## src/rtl/led_seq_ctrl.sv

```systemverilog
// led_seq_ctrl: timed 4-LED pattern sequencer (BLINK/CHASE/BOUNCE/BINARY), N passes or free-run.
// All outputs registered, one step every tickMax cycles; no backpressure, i_stop aborts on the next edge.
module led_seq_ctrl #(
    parameter int CNT_W = 32
) (
    input  logic             clk,
    input  logic             rst,
    input  logic             i_start,
    input  logic             i_stop,
    input  logic [1:0]       i_mode,
    input  logic [CNT_W-1:0] i_tickMax,
    input  logic [7:0]       i_passes,
    output logic [3:0]       o_led,
    output logic             o_tick,
    output logic             o_busy,
    output logic             o_done
);

    typedef enum logic [1:0] {
        ST_IDLE = 2'd0,
        ST_RUN  = 2'd1,
        ST_DONE = 2'd2
    } state_t;

    localparam logic [1:0] MODE_BLINK  = 2'd0;
    localparam logic [1:0] MODE_CHASE  = 2'd1;
    localparam logic [1:0] MODE_BOUNCE = 2'd2;
    localparam logic [1:0] MODE_BINARY = 2'd3;

    localparam logic [CNT_W-1:0] CNT_ZERO = '0;
    localparam logic [CNT_W-1:0] CNT_ONE  = {{(CNT_W-1){1'b0}}, 1'b1};

    state_t           state_q,    state_d;
    logic [1:0]       mode_q,     mode_d;
    logic [CNT_W-1:0] tick_max_q, tick_max_d;
    logic [7:0]       passes_q,   passes_d;
    logic [CNT_W-1:0] tick_cnt_q, tick_cnt_d;
    logic [7:0]       pass_cnt_q, pass_cnt_d;
    logic [3:0]       step_q,     step_d;
    logic [3:0]       led_q,      led_d;
    logic             tick_q,     tick_d;

    logic [7:0]       pass_inc;
    logic [3:0]       step_inc;
    logic             step_now;

    // LED value for a given position within one pass of the selected pattern.
    function automatic logic [3:0] pattern_at(input logic [1:0] mode, input logic [3:0] idx);
        logic [3:0] pat;
        pat = 4'b0000;
        case (mode)
            MODE_BLINK:  pat = (idx == 4'd0) ? 4'b1111 : 4'b0000;
            MODE_CHASE:  pat = 4'b0001 << idx[1:0];
            MODE_BOUNCE: begin
                case (idx)
                    4'd0:    pat = 4'b0001;
                    4'd1:    pat = 4'b0010;
                    4'd2:    pat = 4'b0100;
                    4'd3:    pat = 4'b1000;
                    4'd4:    pat = 4'b0100;
                    default: pat = 4'b0010;
                endcase
            end
            MODE_BINARY: pat = idx;
            default:     pat = 4'b0000;
        endcase
        return pat;
    endfunction

    // Index of the final step in a pass; stepping past it wraps to the start pattern.
    function automatic logic [3:0] last_step(input logic [1:0] mode);
        logic [3:0] last;
        last = 4'd0;
        case (mode)
            MODE_BLINK:  last = 4'd1;
            MODE_CHASE:  last = 4'd3;
            MODE_BOUNCE: last = 4'd5;
            MODE_BINARY: last = 4'd15;
            default:     last = 4'd0;
        endcase
        return last;
    endfunction

    assign pass_inc = pass_cnt_q + 8'd1;
    assign step_inc = step_q + 4'd1;
    assign step_now = (tick_cnt_q == (tick_max_q - CNT_ONE));

    always_comb begin
        state_d    = state_q;
        mode_d     = mode_q;
        tick_max_d = tick_max_q;
        passes_d   = passes_q;
        tick_cnt_d = tick_cnt_q;
        pass_cnt_d = pass_cnt_q;
        step_d     = step_q;
        led_d      = led_q;
        tick_d     = 1'b0;

        case (state_q)
            ST_IDLE: begin
                led_d = 4'b0000;
                if (i_start && !i_stop) begin
                    state_d    = ST_RUN;
                    mode_d     = i_mode;
                    // A zero period is stored as one so the step compare never underflows.
                    tick_max_d = (i_tickMax == CNT_ZERO) ? CNT_ONE : i_tickMax;
                    passes_d   = i_passes;
                    tick_cnt_d = CNT_ZERO;
                    pass_cnt_d = 8'd0;
                    step_d     = 4'd0;
                    led_d      = pattern_at(i_mode, 4'd0);
                end
            end

            ST_RUN: begin
                if (i_stop) begin
                    state_d = ST_IDLE;
                    led_d   = 4'b0000;
                end else if (step_now) begin
                    tick_cnt_d = CNT_ZERO;
                    tick_d     = 1'b1;
                    if (step_q == last_step(mode_q)) begin
                        step_d     = 4'd0;
                        pass_cnt_d = pass_inc;
                        if ((passes_q != 8'd0) && (pass_inc == passes_q)) begin
                            state_d = ST_DONE;
                            led_d   = 4'b0000;
                        end else begin
                            led_d   = pattern_at(mode_q, 4'd0);
                        end
                    end else begin
                        step_d = step_inc;
                        led_d  = pattern_at(mode_q, step_inc);
                    end
                end else begin
                    tick_cnt_d = tick_cnt_q + CNT_ONE;
                end
            end

            ST_DONE: begin
                state_d = ST_IDLE;
                led_d   = 4'b0000;
            end

            default: begin
                state_d = ST_IDLE;
                led_d   = 4'b0000;
            end
        endcase
    end

    always_ff @(posedge clk) begin
        if (rst) begin
            state_q    <= ST_IDLE;
            mode_q     <= 2'd0;
            tick_max_q <= CNT_ONE;
            passes_q   <= 8'd0;
            tick_cnt_q <= CNT_ZERO;
            pass_cnt_q <= 8'd0;
            step_q     <= 4'd0;
            led_q      <= 4'b0000;
            tick_q     <= 1'b0;
        end else begin
            state_q    <= state_d;
            mode_q     <= mode_d;
            tick_max_q <= tick_max_d;
            passes_q   <= passes_d;
            tick_cnt_q <= tick_cnt_d;
            pass_cnt_q <= pass_cnt_d;
            step_q     <= step_d;
            led_q      <= led_d;
            tick_q     <= tick_d;
        end
    end

    assign o_led  = led_q;
    assign o_tick = tick_q;
    assign o_busy = (state_q == ST_RUN);
    assign o_done = (state_q == ST_DONE);

endmodule

```

## config.mk

```make
export PLATFORM = asap7
export DESIGN_NAME = led_seq_ctrl
export DESIGN_NICKNAME = d
export VERILOG_FILES = /design/src/rtl/led_seq_ctrl.sv
export SDC_FILE = /design/constraint.sdc
export NUM_CORES = 1
export LEC_CHECK = 0
export ABC_CLOCK_PERIOD_IN_PS = 1433
export BUFFER_PORTS_ARGS = -buffer_cell BUFx2_ASAP7_75t_R
export CAP_MARGIN = 10
export CORE_MARGIN = 1
export CORE_UTILIZATION = 60
export CORNER = TC
export CTS_CLUSTER_DIAMETER = 20
export DETAILED_ROUTE_END_ITERATION = 12
export PLACE_DENSITY = 0.81
export SYNTH_ARGS = -nofsm -noshare
export SYNTH_HDL_FRONTEND = slang
export SYNTH_SLANG_ARGS = --single-unit
export TNS_END_PERCENT = 10
```

## constraint.sdc

```tcl
# times in ps, capacitances in fF
create_clock -name clk -period 1433 [get_ports clk]
set_clock_uncertainty 20 [all_clocks]
set_input_delay 286.6 -clock clk [delete_from_list [all_inputs] [get_ports clk]]
set_output_delay 286.6 -clock clk [all_outputs]
set_load 3 [all_outputs]
```

### After elaboration in Yosys (flattened, before gate mapping)

Index checks and enable logic that the tools add are counted.

* shift operators: 1
* muxes and demuxes: 37
* eq/ne operators: 21
* bitwise operators: 1
* add/subtract/negate cells: 4
* reductions and logical operators: 19

Operators by type and width (number)
* 32-bit 2-to-1 mux: 4
* 32-bit one-hot mux with 2 select lines: 1
* 4-bit 2-to-1 mux: 13
* 4-bit one-hot mux with 3 select lines: 3
* 32-bit by 1-bit adder with 32-bit output, second input constant: 1
* 32-bit equality test: 1
* 32-bit zero test: 1
* 8-bit 2-to-1 mux: 4
* 4-bit one-hot mux with 4 select lines: 2
* 32-bit by 1-bit subtractor with 32-bit output, second input constant: 1
* 4-bit one-hot mux with 2 select lines: 2
* 8-bit one-hot mux with 2 select lines: 1
* 2-bit equality test, second input constant: 5
* 2-bit 2-to-1 mux: 5
* 3-bit by 2-bit != test with 1-bit output, second input constant: 3
* 8-bit by 1-bit adder with 8-bit output, second input constant: 1
* 4-bit by 2-bit equality test with 1-bit output, second input constant: 2
* 8-bit equality test: 1
* 4-bit AND reduction: 2
* 8-bit nonzero test: 1
* 2-bit by 1-bit equality test with 1-bit output, second input constant: 3
* 2-bit zero test: 3
* 2-bit OR reduction: 3
* 5-bit AND reduction: 1
* other kinds (16): 19

* register bits: 93
* logic and storage cells: 92
* bits of input ports: 46
* output and inout bits: 7

### Depth between registers and ports, before layout

Gate-level depths: netlist (run 1).

* depth after elaboration: 10
* mapped depth: 12
* mapped depth without buffers: 9

### Worst setup path before layout (run 1)

Ideal clock, no wire load.

* path type: input to register
* start point: input i_start
* end point: register tick_cnt_q[30]
* buffers on the path: 0
* arrival: 692.5 ps
* library setup time: 17.2 ps
* data required time: 1395.8 ps
* stages: 9
* slack: 703.3 ps
* cells stage by stage: INVx1 -> AO211x2 -> OR5x1 -> OR5x1 -> OR5x1 -> OR5x1 -> OR5x1 -> XOR2x2 -> AND2x2

* word-level cells in the longest chain between the ends: 3

RTL lines
* start, declared: line 8 `input logic i_start,`
* 1-bit logical AND: line 102 `if (i_start && !i_stop) begin`
* 2-bit != test (no source line)
* 3-bit AND reduction (no source line)
* end signal, assigned: line 168 `tick_cnt_q <= tick_cnt_d;`
* end, declared: line 37 `logic [CNT_W-1:0] tick_cnt_q, tick_cnt_d;`

Every way passes these cells.
A chain may end at the register's enable or synchronous reset.

### Worst setup path after layout (run 1)

Same ends and word-level chain as after synthesis.

==> flow_summary_export.csv, run 1 <==
group,metric,value,unit
critical_path,path_delay_family,"simple AND/OR/NAND/NOR gates",
clock_tree,cts-htree-levels,3,
grt,grt_overflow,0,
clock_tree,cts-buffers-inserted,9,
finish,drive_above_1_share,36.7,%
clock_tree,cts_tree,"built",
sta,setup_viol,0,
finish,finish.utilization,65.6,%
route,num_vias,6536,
yosys,synthArstFlopShare,0,%
grt,grt_pass1_vias,6000,
route,drc_errors,0,
yosys,synth_ff_type,"DFFHQNx1",
sta,holdWs,40.7,ps
placement,hpwlAfterDp,1270,µm
yosys,synth.area.top_cells,"DFFHQNx1 (31%), XNOR2x2 (7.4%), NAND2x1 (7.2%)",
yosys,synth_cell_types,35,
min_path,hp-class,"reg2reg",
critical_path,crit_fanout,6,
yosys,synth-warning-count,1,
sta,tns,0,ps
critical_path,cpMostUsedCell,"OR5x1",
sta,slew-limit-headroom,27.1,%
floorplanning,die_x,14.1,µm
floorplanning,io_pins,53,
yosys,synth_top_cell_by_area,"DFFHQNx1",
clock_tree,root_buffer,"BUFx4",
critical_path,cp_num_buf_inv,2,
critical_path,crit_type,"in2reg",
clock_tree,ctsResizeCount,0,
sta,rsz0062_at_grt,"false",
route,wl_m2,620,µm
status,run_status,"finished clean",
yosys,synthCells,689,
sta,fin_crit_sh,49.3,%
route,drt_pass1_iterations,4,
yosys,avgSynthCellArea,0.128,µm²
critical_path,worstPathCellList,"BUFx2, INVx1, AO211x2, OR5x1, OR5x1, OR5x1, OR5x1, OR5x1, XOR2x2, AND2x2",
grt,grtUsageTotal,10.6,%
yosys,netlist.area_leader.share,30.7,%
route,viasPerCell,8.12,
route,ant_nets,0,
yosys,ys_seq_area_share,30.7,%
clock_tree,clock-sinks,93,
finish,area_delta_synth_final,6.63,%
yosys,synthesis.area,88.4,µm²
sta,final_max_slew_viol_count,0,
yosys,synth_top_cells_by_count,"DFFHQNx1 (93), NAND2x1 (73), AND3x1 (67)",
route,wl_m3,877,µm
grt,grt_pass1_wl,2760,µm
job,drv_cap,0,
grt,grt_max_degree,100,
yosys,syn_nets,735,
yosys,ys_seq_elements,93,
clock_tree,ctsHoldBuffers,0,
power,power_density,2170,nW/µm²
yosys,synth_most_common_cell,"DFFHQNx1",
finish,diodes,0,
critical_path,required,1466,ps
floorplanning,rows,44,
critical_path,arrival,739,ps
clock_tree,clkLatencyLatePin,68,ps
floorplanning,die_y,14.1,µm
sta,hold_viol_final,0,
clock_tree,clk_pin_slew_worst_paths,30,ps
clock_tree,max-clock-path-buffers,2,
placement,place_congestion,0.593,
route,wl_m4,136,µm
critical_path,crit_path_end_kind,"flip-flop",
power,p_leak,84.6,nW
route,wl_per_cell,2.10,µm
placement,numPortBuffers,52,
critical_path,slowest_delay,70,ps
power,vdd.ir_drop.worst,0.000838,V
route,wl,1690,µm
finish,final_nets,758,
floorplanning,die_area,200,µm²
floorplanning,start_util,61.5,%
critical_path,crit_path_start_kind,"input port",
sta,period_minus_slack,706,ps
sta,worst_slew_pin_slew,233,ps
floorplanning,core,144,µm²
clock_tree,post-cts-setup-buffer-count,0,
sta,fmax,1420,MHz
route,drtIter0Drc,141,
critical_path,critPathSlowestCell,"OR5x1",
## power breakdown
part	switching, mW	internal [mW]
clock	0.0282	0.0297
sequential	0.00793	0.0832
combinational	0.0255	0.0303
## cells by family (layout without fill, tap and decap cells)
group / after synthesis / count (layout) / synth area share, %
and+or+nand+nor: 305 / 305 / 32.5
xor gates and xnor gates: 72 / 72 / 13.1
adders and majority gates: 1 / 1 / 0.148
DFF: 93 / 93 / 30.7
buffers and inverters: 80 / 108 / 5.39
AOI/OAI and AO/OA: 138 / 138 / 18.2
## per-layer routing
layer	vias up	GRT usage (%)	share of wire, %
M7	-	0	0
M6	0	0	0
M5	0	3.30	3.4
M4	64	2.34	8.0
M3	360	22.2	52
M2	3562	23.4	37
M1	2550	-	-
## per-stage QoR
stage	cell area [µm²]	instances	setup slack [ps]	total power, mW
finish	94.3	805	727	0.205
global route	94.3	805	722	0.210
CTS	94.3	805	730	0.205
detailed placement	91.9	789	656	0.150
global placement	91.9	789	660	0.149
floorplan	88.4	689	703	0.143
## state kept, by name, summed over array words and instances, names as in the netlist
signal      cells
passes_q        8
pass_cnt_q      8
tick_max_q     32
o_tick          1
tick_cnt_q     32
mode_q          2
state_q         2
step_q          4
o_led           4
## cell usage in the layout (no fill, tap or decap), types with 20 or more instances in the layout
cell | synthesis | layout
OAI21x1 | 20 | 20
OA211x2 | 53 | 53
BUFx2 | 41 | 52
XNOR2x2 | 41 | 41
DFFHQNx1 | 93 | 93
AND3x1 | 67 | 67
OR3x1 | 24 | 24
NAND2x1 | 73 | 73
XOR2x2 | 31 | 31
AND2x2 | 32 | 32
AND4x1 | 29 | 29
INVx1 | 38 | 38
AO21x1 | 21 | 21
## worst reg2reg max path: stages, from the launching register on
cell	delay, ps
DFFHQNx1	76
AND4x1	86
AND4x1	79
AND2x2	35
XNOR2x2	37
AND5x1	24
AND4x1	26
NAND2x1	28
AND3x1	114
AND3x2	77
## final cells by class
cell class	count	area, µm²
Sequential cell	93	27.1
Clock inverter	4	0.379
Timing Repair Buffer	54	4.02
Inverter	38	1.66
Fill cell	764	49.4
Multi-Input combinational cell	516	56.6
Tap cell	88	2.57
Clock buffer	12	2.00
## final timing paths
path                                     from              to  slack [ps]  depth (start not counted)
worst max-delay path                  i_start  tick_cnt_q[30]         727                         10
worst min-delay path                 o_led[2]        o_led[2]          41                          1
worst max register to register  tick_max_q[0]  tick_cnt_q[31]         819                          9
worst min register to register       o_led[2]        o_led[2]          41                          1
(Power assumes the default switching activity.)
==> run 2, diff against run 1 <==
--- a/config.mk
+++ b/config.mk
@@ -5,7 +5,8 @@
 export SDC_FILE = /design/constraint.sdc
 export NUM_CORES = 1
 export LEC_CHECK = 0
-export ABC_CLOCK_PERIOD_IN_PS = 1433
+export ABC_AREA = 1
+export ABC_CLOCK_PERIOD_IN_PS = 683
 export BUFFER_PORTS_ARGS = -buffer_cell BUFx2_ASAP7_75t_R
 export CAP_MARGIN = 10
 export CORE_MARGIN = 1
==> constraint.sdc (replaced) <==
# times in ps, capacitances in fF
create_clock -name clk -period 683 [get_ports clk]
set_clock_uncertainty 20 [all_clocks]
set_input_delay 136.6 -clock clk [delete_from_list [all_inputs] [get_ports clk]]
set_output_delay 136.6 -clock clk [all_outputs]
set_load 3 [all_outputs]
==> run 2 against run 1 <==
Effect of this change:
- total power up 96%
- critical endpoint is now tick_cnt_q[27]
- sequential share of layout area down 4.5 points
- combinational power grew 130%
==> flow_summary_export.csv, run 2 <==
group,metric,value,unit
status,run_status,"finished clean",
placement,numPortBuffers,52,
yosys,synth_top_cells_by_count,"NAND2x1 (139), INVx1 (97), NOR2x1 (96)",
yosys,avgSynthCellArea,0.123,µm²
grt,grt_pass1_vias,6626,
floorplanning,io_pins,53,
finish,layout_commonest_cell,"NAND2x1",
floorplanning,rows,48,
critical_path,cp_num_buf_inv,0,
route,drt_pass1_iterations,3,
placement,dp_cells,986,
critical_path,required,713,ps
critical_path,path_delay_family,"simple AND/OR/NAND/NOR gates",
clock_tree,clock-sinks,93,
route,wl_m3,987,µm
yosys,synth_most_common_cell,"NAND2x1",
critical_path,crit_fanout,25,
sta,period_minus_slack,573,ps
grt,grt_pass1_wl,3350,µm
critical_path,crit_path_start_kind,"flip-flop",
route,drtIter0Drc,111,
route,wl_m4,215,µm
floorplanning,die_y,15.3,µm
sta,tns,0,ps
sta,slew-limit-headroom,38.9,%
route,wl_per_cell,2.11,µm
route,viasPerCell,7.31,
route,wl,2110,µm
min_path,hp-class,"reg2reg",
job,drv_cap,0,
power,vdd.ir_drop.worst,0.00121,V
critical_path,slowest_delay,90,ps
route,num_vias,7322,
sta,hold_viol_final,0,
yosys,synth-warning-count,1,
finish,final_cell_mix,"NAND2x1 (139), NOR2x1 (96), INVx1 (95)",
floorplanning,start_util,61.6,%
sta,final_max_slew_viol_count,0,
placement,hpwlAfterDp,1700,µm
clock_tree,cts-htree-levels,3,
finish,final_nets,947,
sta,fmax,1750,MHz
yosys,netlist.area_leader.share,25.7,%
finish,reg.largest.list,"tick_cnt_q x32, tick_max_q x32",
yosys,synth.area.top_cells,"DFFHQNx1 (26%), NAND2x1 (12%), XOR2x2 (8.5%)",
floorplanning,die_area,233,µm²
yosys,ys_seq_elements,93,
yosys,synthCells,861,
grt,grt_max_degree,61,
clock_tree,ctsHoldBuffers,0,
grt,m3_usage,21.6,%
grt,grt_overflow,0,
finish,diodes,0,
sta,fin_crit_sh,83.9,%
grt,use_m2,29.3,%
sta,worst_slew_pin_slew,195,ps
clock_tree,cts_tree,"built",
finish,fillers,928,
sta,setup_viol,0,
finish,stdcell_count,1001,
floorplanning,die_x,15.3,µm
grt,m4_usage,2.40,%
finish,area_delta_synth_final,5.98,%
yosys,synth_ff_type,"DFFHQNx1",
clock_tree,cts-buffers-inserted,9,
power,p_leak,92.5,nW
grt,grt.busiest_layer,"M2",
grt,grtUsageTotal,11.4,%
floorplanning,core,171,µm²
clock_tree,root_buffer,"BUFx4",
route,wl_m2,876,µm
clock_tree,post-cts-setup-buffer-count,0,
critical_path,worstPathCellList,"NAND2x2, NOR2x1, NAND2x1, NOR2x1, NAND3x1, XNOR2x2, NAND3x1, NOR2x1, NAND2x1, OAI21x1, NAND2x2, NAND2x2, AOI21x1",
clock_tree,ctsResizeCount,0,
route,ant_nets,0,
power,power_density,3590,nW/µm²
clock_tree,clk_pin_slew_worst_paths,31,ps
yosys,syn_nets,907,
clock_tree,max-clock-path-buffers,2,
yosys,synth_cell_types,31,
route,drc_errors,0,
finish,drive_above_1_share,29.2,%
yosys,synthArstFlopShare,0,%
critical_path,crit_path_end_kind,"flip-flop",
critical_path,arrival,603,ps
critical_path,crit_type,"reg2reg",
placement,place_congestion,0.606,
sta,rsz0062_at_grt,"false",
yosys,synth_top_cell_by_area,"DFFHQNx1",
yosys,synthesis.area,106,µm²
power,power.total,0.402,mW
clock_tree,clkLatencyLatePin,67,ps
sta,holdWs,39.4,ps
critical_path,critPathSlowestCell,"NAND2x2",
yosys,ys_seq_area_share,25.7,%
## run 2: where the power goes
| group | internal, mW | switching [mW] | leakage (nW) |
|---|---|---|---|
| sequential | 0.169 | 0.0111 | 20.6 |
| clock | 0.0328 | 0.0590 | 1.83 |
| combinational | 0.0516 | 0.0779 | 70.0 |
| total | 0.253 | 0.148 | 92.5 |
## run 2: metal layers
metal  share of wire, %  vias to the layer above
M6                    0                        0
M7                    0                        -
M2                   42                     3971
M4                   10                       37
M3                   47                      407
M5                  1.5                        0
M1                    -                     2907
## run 2: cell type report
| type | count | area [µm²] | share of cell area, % |
|---|---|---|---|
| Sequential cell | 93 | 27.1 | 24.2 |
| Clock inverter | 4 | 0.394 | 0.352 |
| Multi-Input combinational cell | 643 | 72.0 | 64.3 |
| Timing Repair Buffer | 56 | 4.14 | 3.70 |
| Tap cell | 96 | 2.80 | 2.50 |
| Inverter | 98 | 4.33 | 3.87 |
| Clock buffer | 11 | 1.15 | 1.03 |
## run 2: stage by stage
stage	utilization, %	setup slack [ps]	cell area [µm²]
3_5_place_dp	64.4	113	110
3_3_place_gp	64.4	122	110
4_1_cts	65.3	113	112
6_report	65.3	110	112
5_1_grt	65.3	88.9	112
2_1_floorplan	-	218	106
## run 2: path summary, 6_finish.rpt
path / start / to / slack [ps] / depth (start not counted)
setup reg to reg: tick_max_q[8] / tick_cnt_q[27] / 110 / 13
hold / removal: step_q[3] / step_q[3] / 39 / 1
hold reg to reg: step_q[3] / step_q[3] / 39 / 1
setup / recovery: tick_max_q[8] / tick_cnt_q[27] / 110 / 13
## run 2: kinds of logic after synthesis
logic type,count (synthesis),synth area share (%)
compound gates,158,16.5
xor+xnor,78,11.9
buf+inv,125,6.16
flops,93,25.7
simple gates,407,39.8
==> run 3, diff against run 2 <==
==> config.mk (replaced) <==
export PLATFORM = asap7
export DESIGN_NAME = led_seq_ctrl
export DESIGN_NICKNAME = d
export VERILOG_FILES = /design/src/rtl/led_seq_ctrl.sv
export SDC_FILE = /design/constraint.sdc
export NUM_CORES = 1
export LEC_CHECK = 0
export ABC_AREA = 0
export ABC_CLOCK_PERIOD_IN_PS = 522
export BUFFER_PORTS_ARGS = -buffer_cell BUFx2_ASAP7_75t_R
export CAP_MARGIN = 10
export CORE_MARGIN = 1
export CORE_UTILIZATION = 55
export CORNER = TC
export CTS_CLUSTER_DIAMETER = 20
export DETAILED_ROUTE_END_ITERATION = 12
export PLACE_DENSITY = 0.79
export SYNTH_ARGS = -nofsm -noshare
export SYNTH_HDL_FRONTEND = slang
export SYNTH_SLANG_ARGS = --single-unit
export TNS_END_PERCENT = 10
==> constraint.sdc (replaced) <==
# times in ps, capacitances in fF
create_clock -name clk -period 522 [get_ports clk]
set_clock_uncertainty 20 [all_clocks]
set_input_delay 104.4 -clock clk [delete_from_list [all_inputs] [get_ports clk]]
set_output_delay 104.4 -clock clk [all_outputs]
set_load 3 [all_outputs]
==> run 3 against run 2 <==
Effect of this change:
- wire length shrank 19%
- total power is 37% higher
- setup slack lost 88 ps
- first-iteration DRC count rose by 40%
- hold slack got worse by 10 ps
==> flow_summary_export.csv, run 3 (synthesis gave the netlist of run 1 again) <==
group,metric,value,unit
sta,setup_viol,0,
floorplanning,start_util,56.4,%
critical_path,crit_path_end_kind,"flip-flop",
placement,place_congestion,0.575,
placement,pre_cts_slack,-30.8,ps
power,p_leak,87.3,nW
sta,worst_slew_pin_slew,152,ps
finish,area_delta_synth_final,8.59,%
sta,period_minus_slack,500,ps
grt,use_m2,23.0,%
sta,fin_crit_sh,95.8,%
clock_tree,root_buffer,"BUFx4",
sta,final_max_slew_viol_count,0,
route,drt_pass1_iterations,4,
placement,numPortBuffers,52,
clock_tree,cts-htree-levels,3,
route,ant_nets,0,
finish,reg.largest.list,"tick_cnt_q x32, tick_max_q x32",
min_path,worstHoldPathCells,2,
clock_tree,ctsHoldBuffers,0,
sta,hold_viol_final,0,
critical_path,r2r-end,"tick_cnt_q[31]",
clock_tree,cts_tree,"built",
critical_path,crit_path_start_kind,"flip-flop",
critical_path,r2r_cells,11,
sta,slew-limit-headroom,52.6,%
critical_path,crit_fanout,22,
clock_tree,max-clock-path-buffers,2,
grt,m3_usage,20.2,%
route,drc_errors,0,
floorplanning,core,157,µm²
grt,grt.busiest_layer,"M2",
finish,layout_commonest_cell,"DFFHQNx1",
critical_path,crit_type,"reg2reg",
clock_tree,clkLatencyLatePin,67,ps
clock_tree,post-cts-setup-buffer-count,0,
floorplanning,die_x,14.7,µm
floorplanning,io_pins,53,
power,vdd.ir_drop.worst,0.00171,V
grt,grt_max_degree,54,
clock_tree,clock-sinks,93,
grt,grt_pass1_wl,2800,µm
sta,rsz0062_at_grt,"false",
floorplanning,die_area,216,µm²
critical_path,arrival,534,ps
clock_tree,cts-buffers-inserted,9,
sta,fmax,2000,MHz
grt,grt_pass1_vias,5977,
power,power.total,0.550,mW
clock_tree,ctsResizeCount,0,
floorplanning,die_y,14.7,µm
status,run_status,"finished clean",
critical_path,required,556,ps
route,viasPerCell,7.89,
min_path,hp-class,"in2reg",
finish,finish.utilization,61.2,%
route,num_vias,6545,
route,drtIter0Drc,155,
power,power_density,5730,nW/µm²
floorplanning,rows,46,
grt,grtUsageTotal,9.92,%
critical_path,worst_r2r_startpoint,"tick_max_q[0]",
grt,grt_overflow,0,
grt,m4_usage,2.10,%
finish,diodes,0,
clock_tree,clk_pin_slew_worst_paths,28,ps
finish,drive_above_1_share,38.6,%
min_path,min-delay-start,"rst",
finish,final_nets,779,
min_path,hold_end,"pass_cnt_q[3]",
sta,finalWorstSetupSlack,22.0,ps
job,drv_cap,0,
sta,tns,0,ps
finish,final_cell_mix,"DFFHQNx1 (93), NAND2x1 (73), AND3x1 (67)",
route,wl,1710,µm
critical_path,regToRegSetupSlack,22,ps
placement,hpwlAfterDp,1310,µm
route,wl_per_cell,2.06,µm
## run 3: cell count changes in the layout (fill, tap and decap cells not counted), sizes merged, moves of 25 or more
cell / delta
NAND2: -77
NAND3: -27
NOR2: -102
AOI21: -31
AND3: +47
INV: -63
XOR2: -25
## run 3: power by group
| part | internal [mW] | switching [mW] | total, mW |
|---|---|---|---|
| Clock | 0.0711 | 0.0696 | 0.141 |
| Sequential | 0.229 | 0.0174 | 0.246 |
| Combinational | 0.0873 | 0.0761 | 0.163 |
## run 3: how the worst max path moves through the flow
stage          cells after the start        endpoint          start
2_1_floorplan                      9  tick_cnt_q[30]        i_start
3_3_place_gp                      10  tick_cnt_q[30]        i_start
3_5_place_dp                      10  tick_cnt_q[30]        i_start
4_1_cts                           11  tick_cnt_q[31]  tick_max_q[0]
5_1_grt                           11  tick_cnt_q[31]  tick_max_q[0]
6_report                          11  tick_cnt_q[31]  tick_max_q[0]
## run 3: metal layers
metal | part of all wire (%) | up-vias | wire length (µm)
M1 | - | 2592 | -
M2 | 38 | 3568 | 654
M3 | 50 | 327 | 865
M4 | 8.5 | 58 | 146
M5 | 2.7 | 0 | 47
M6 | 0 | 0 | 0
M7 | 0 | - | 0
## run 3: per-stage QoR
stage	instances	hold slack [ps]	area (µm²)
detailed placement	814	40.8	94.0
global placement	814	40.3	94.0
floorplan	689	37.8	88.5
finish	830	29.1	96.0
global route	830	25.7	96.0
CTS	830	26.6	96.0
## run 3: cell type report
class	count	area, µm²
clock buffer	15	1.98
clock inverter	1	0.0729
sequential	93	27.1
tap	92	2.68
multi-input combinational	516	56.6
timing repair buffer	75	5.86
fill	807	60.9
inverter	38	1.76
## run 3: worst max-delay path: stages (launching register included)
cell and delay, ps:
DFFHQNx1 73, AND4x1 58, BUFx3 37, AND3x1 43, XOR2x2 33, AO221x1 31, AND5x1 26, AND4x1 25
NAND2x1 27, AND3x1 34, BUFx3 39, AND3x2 36
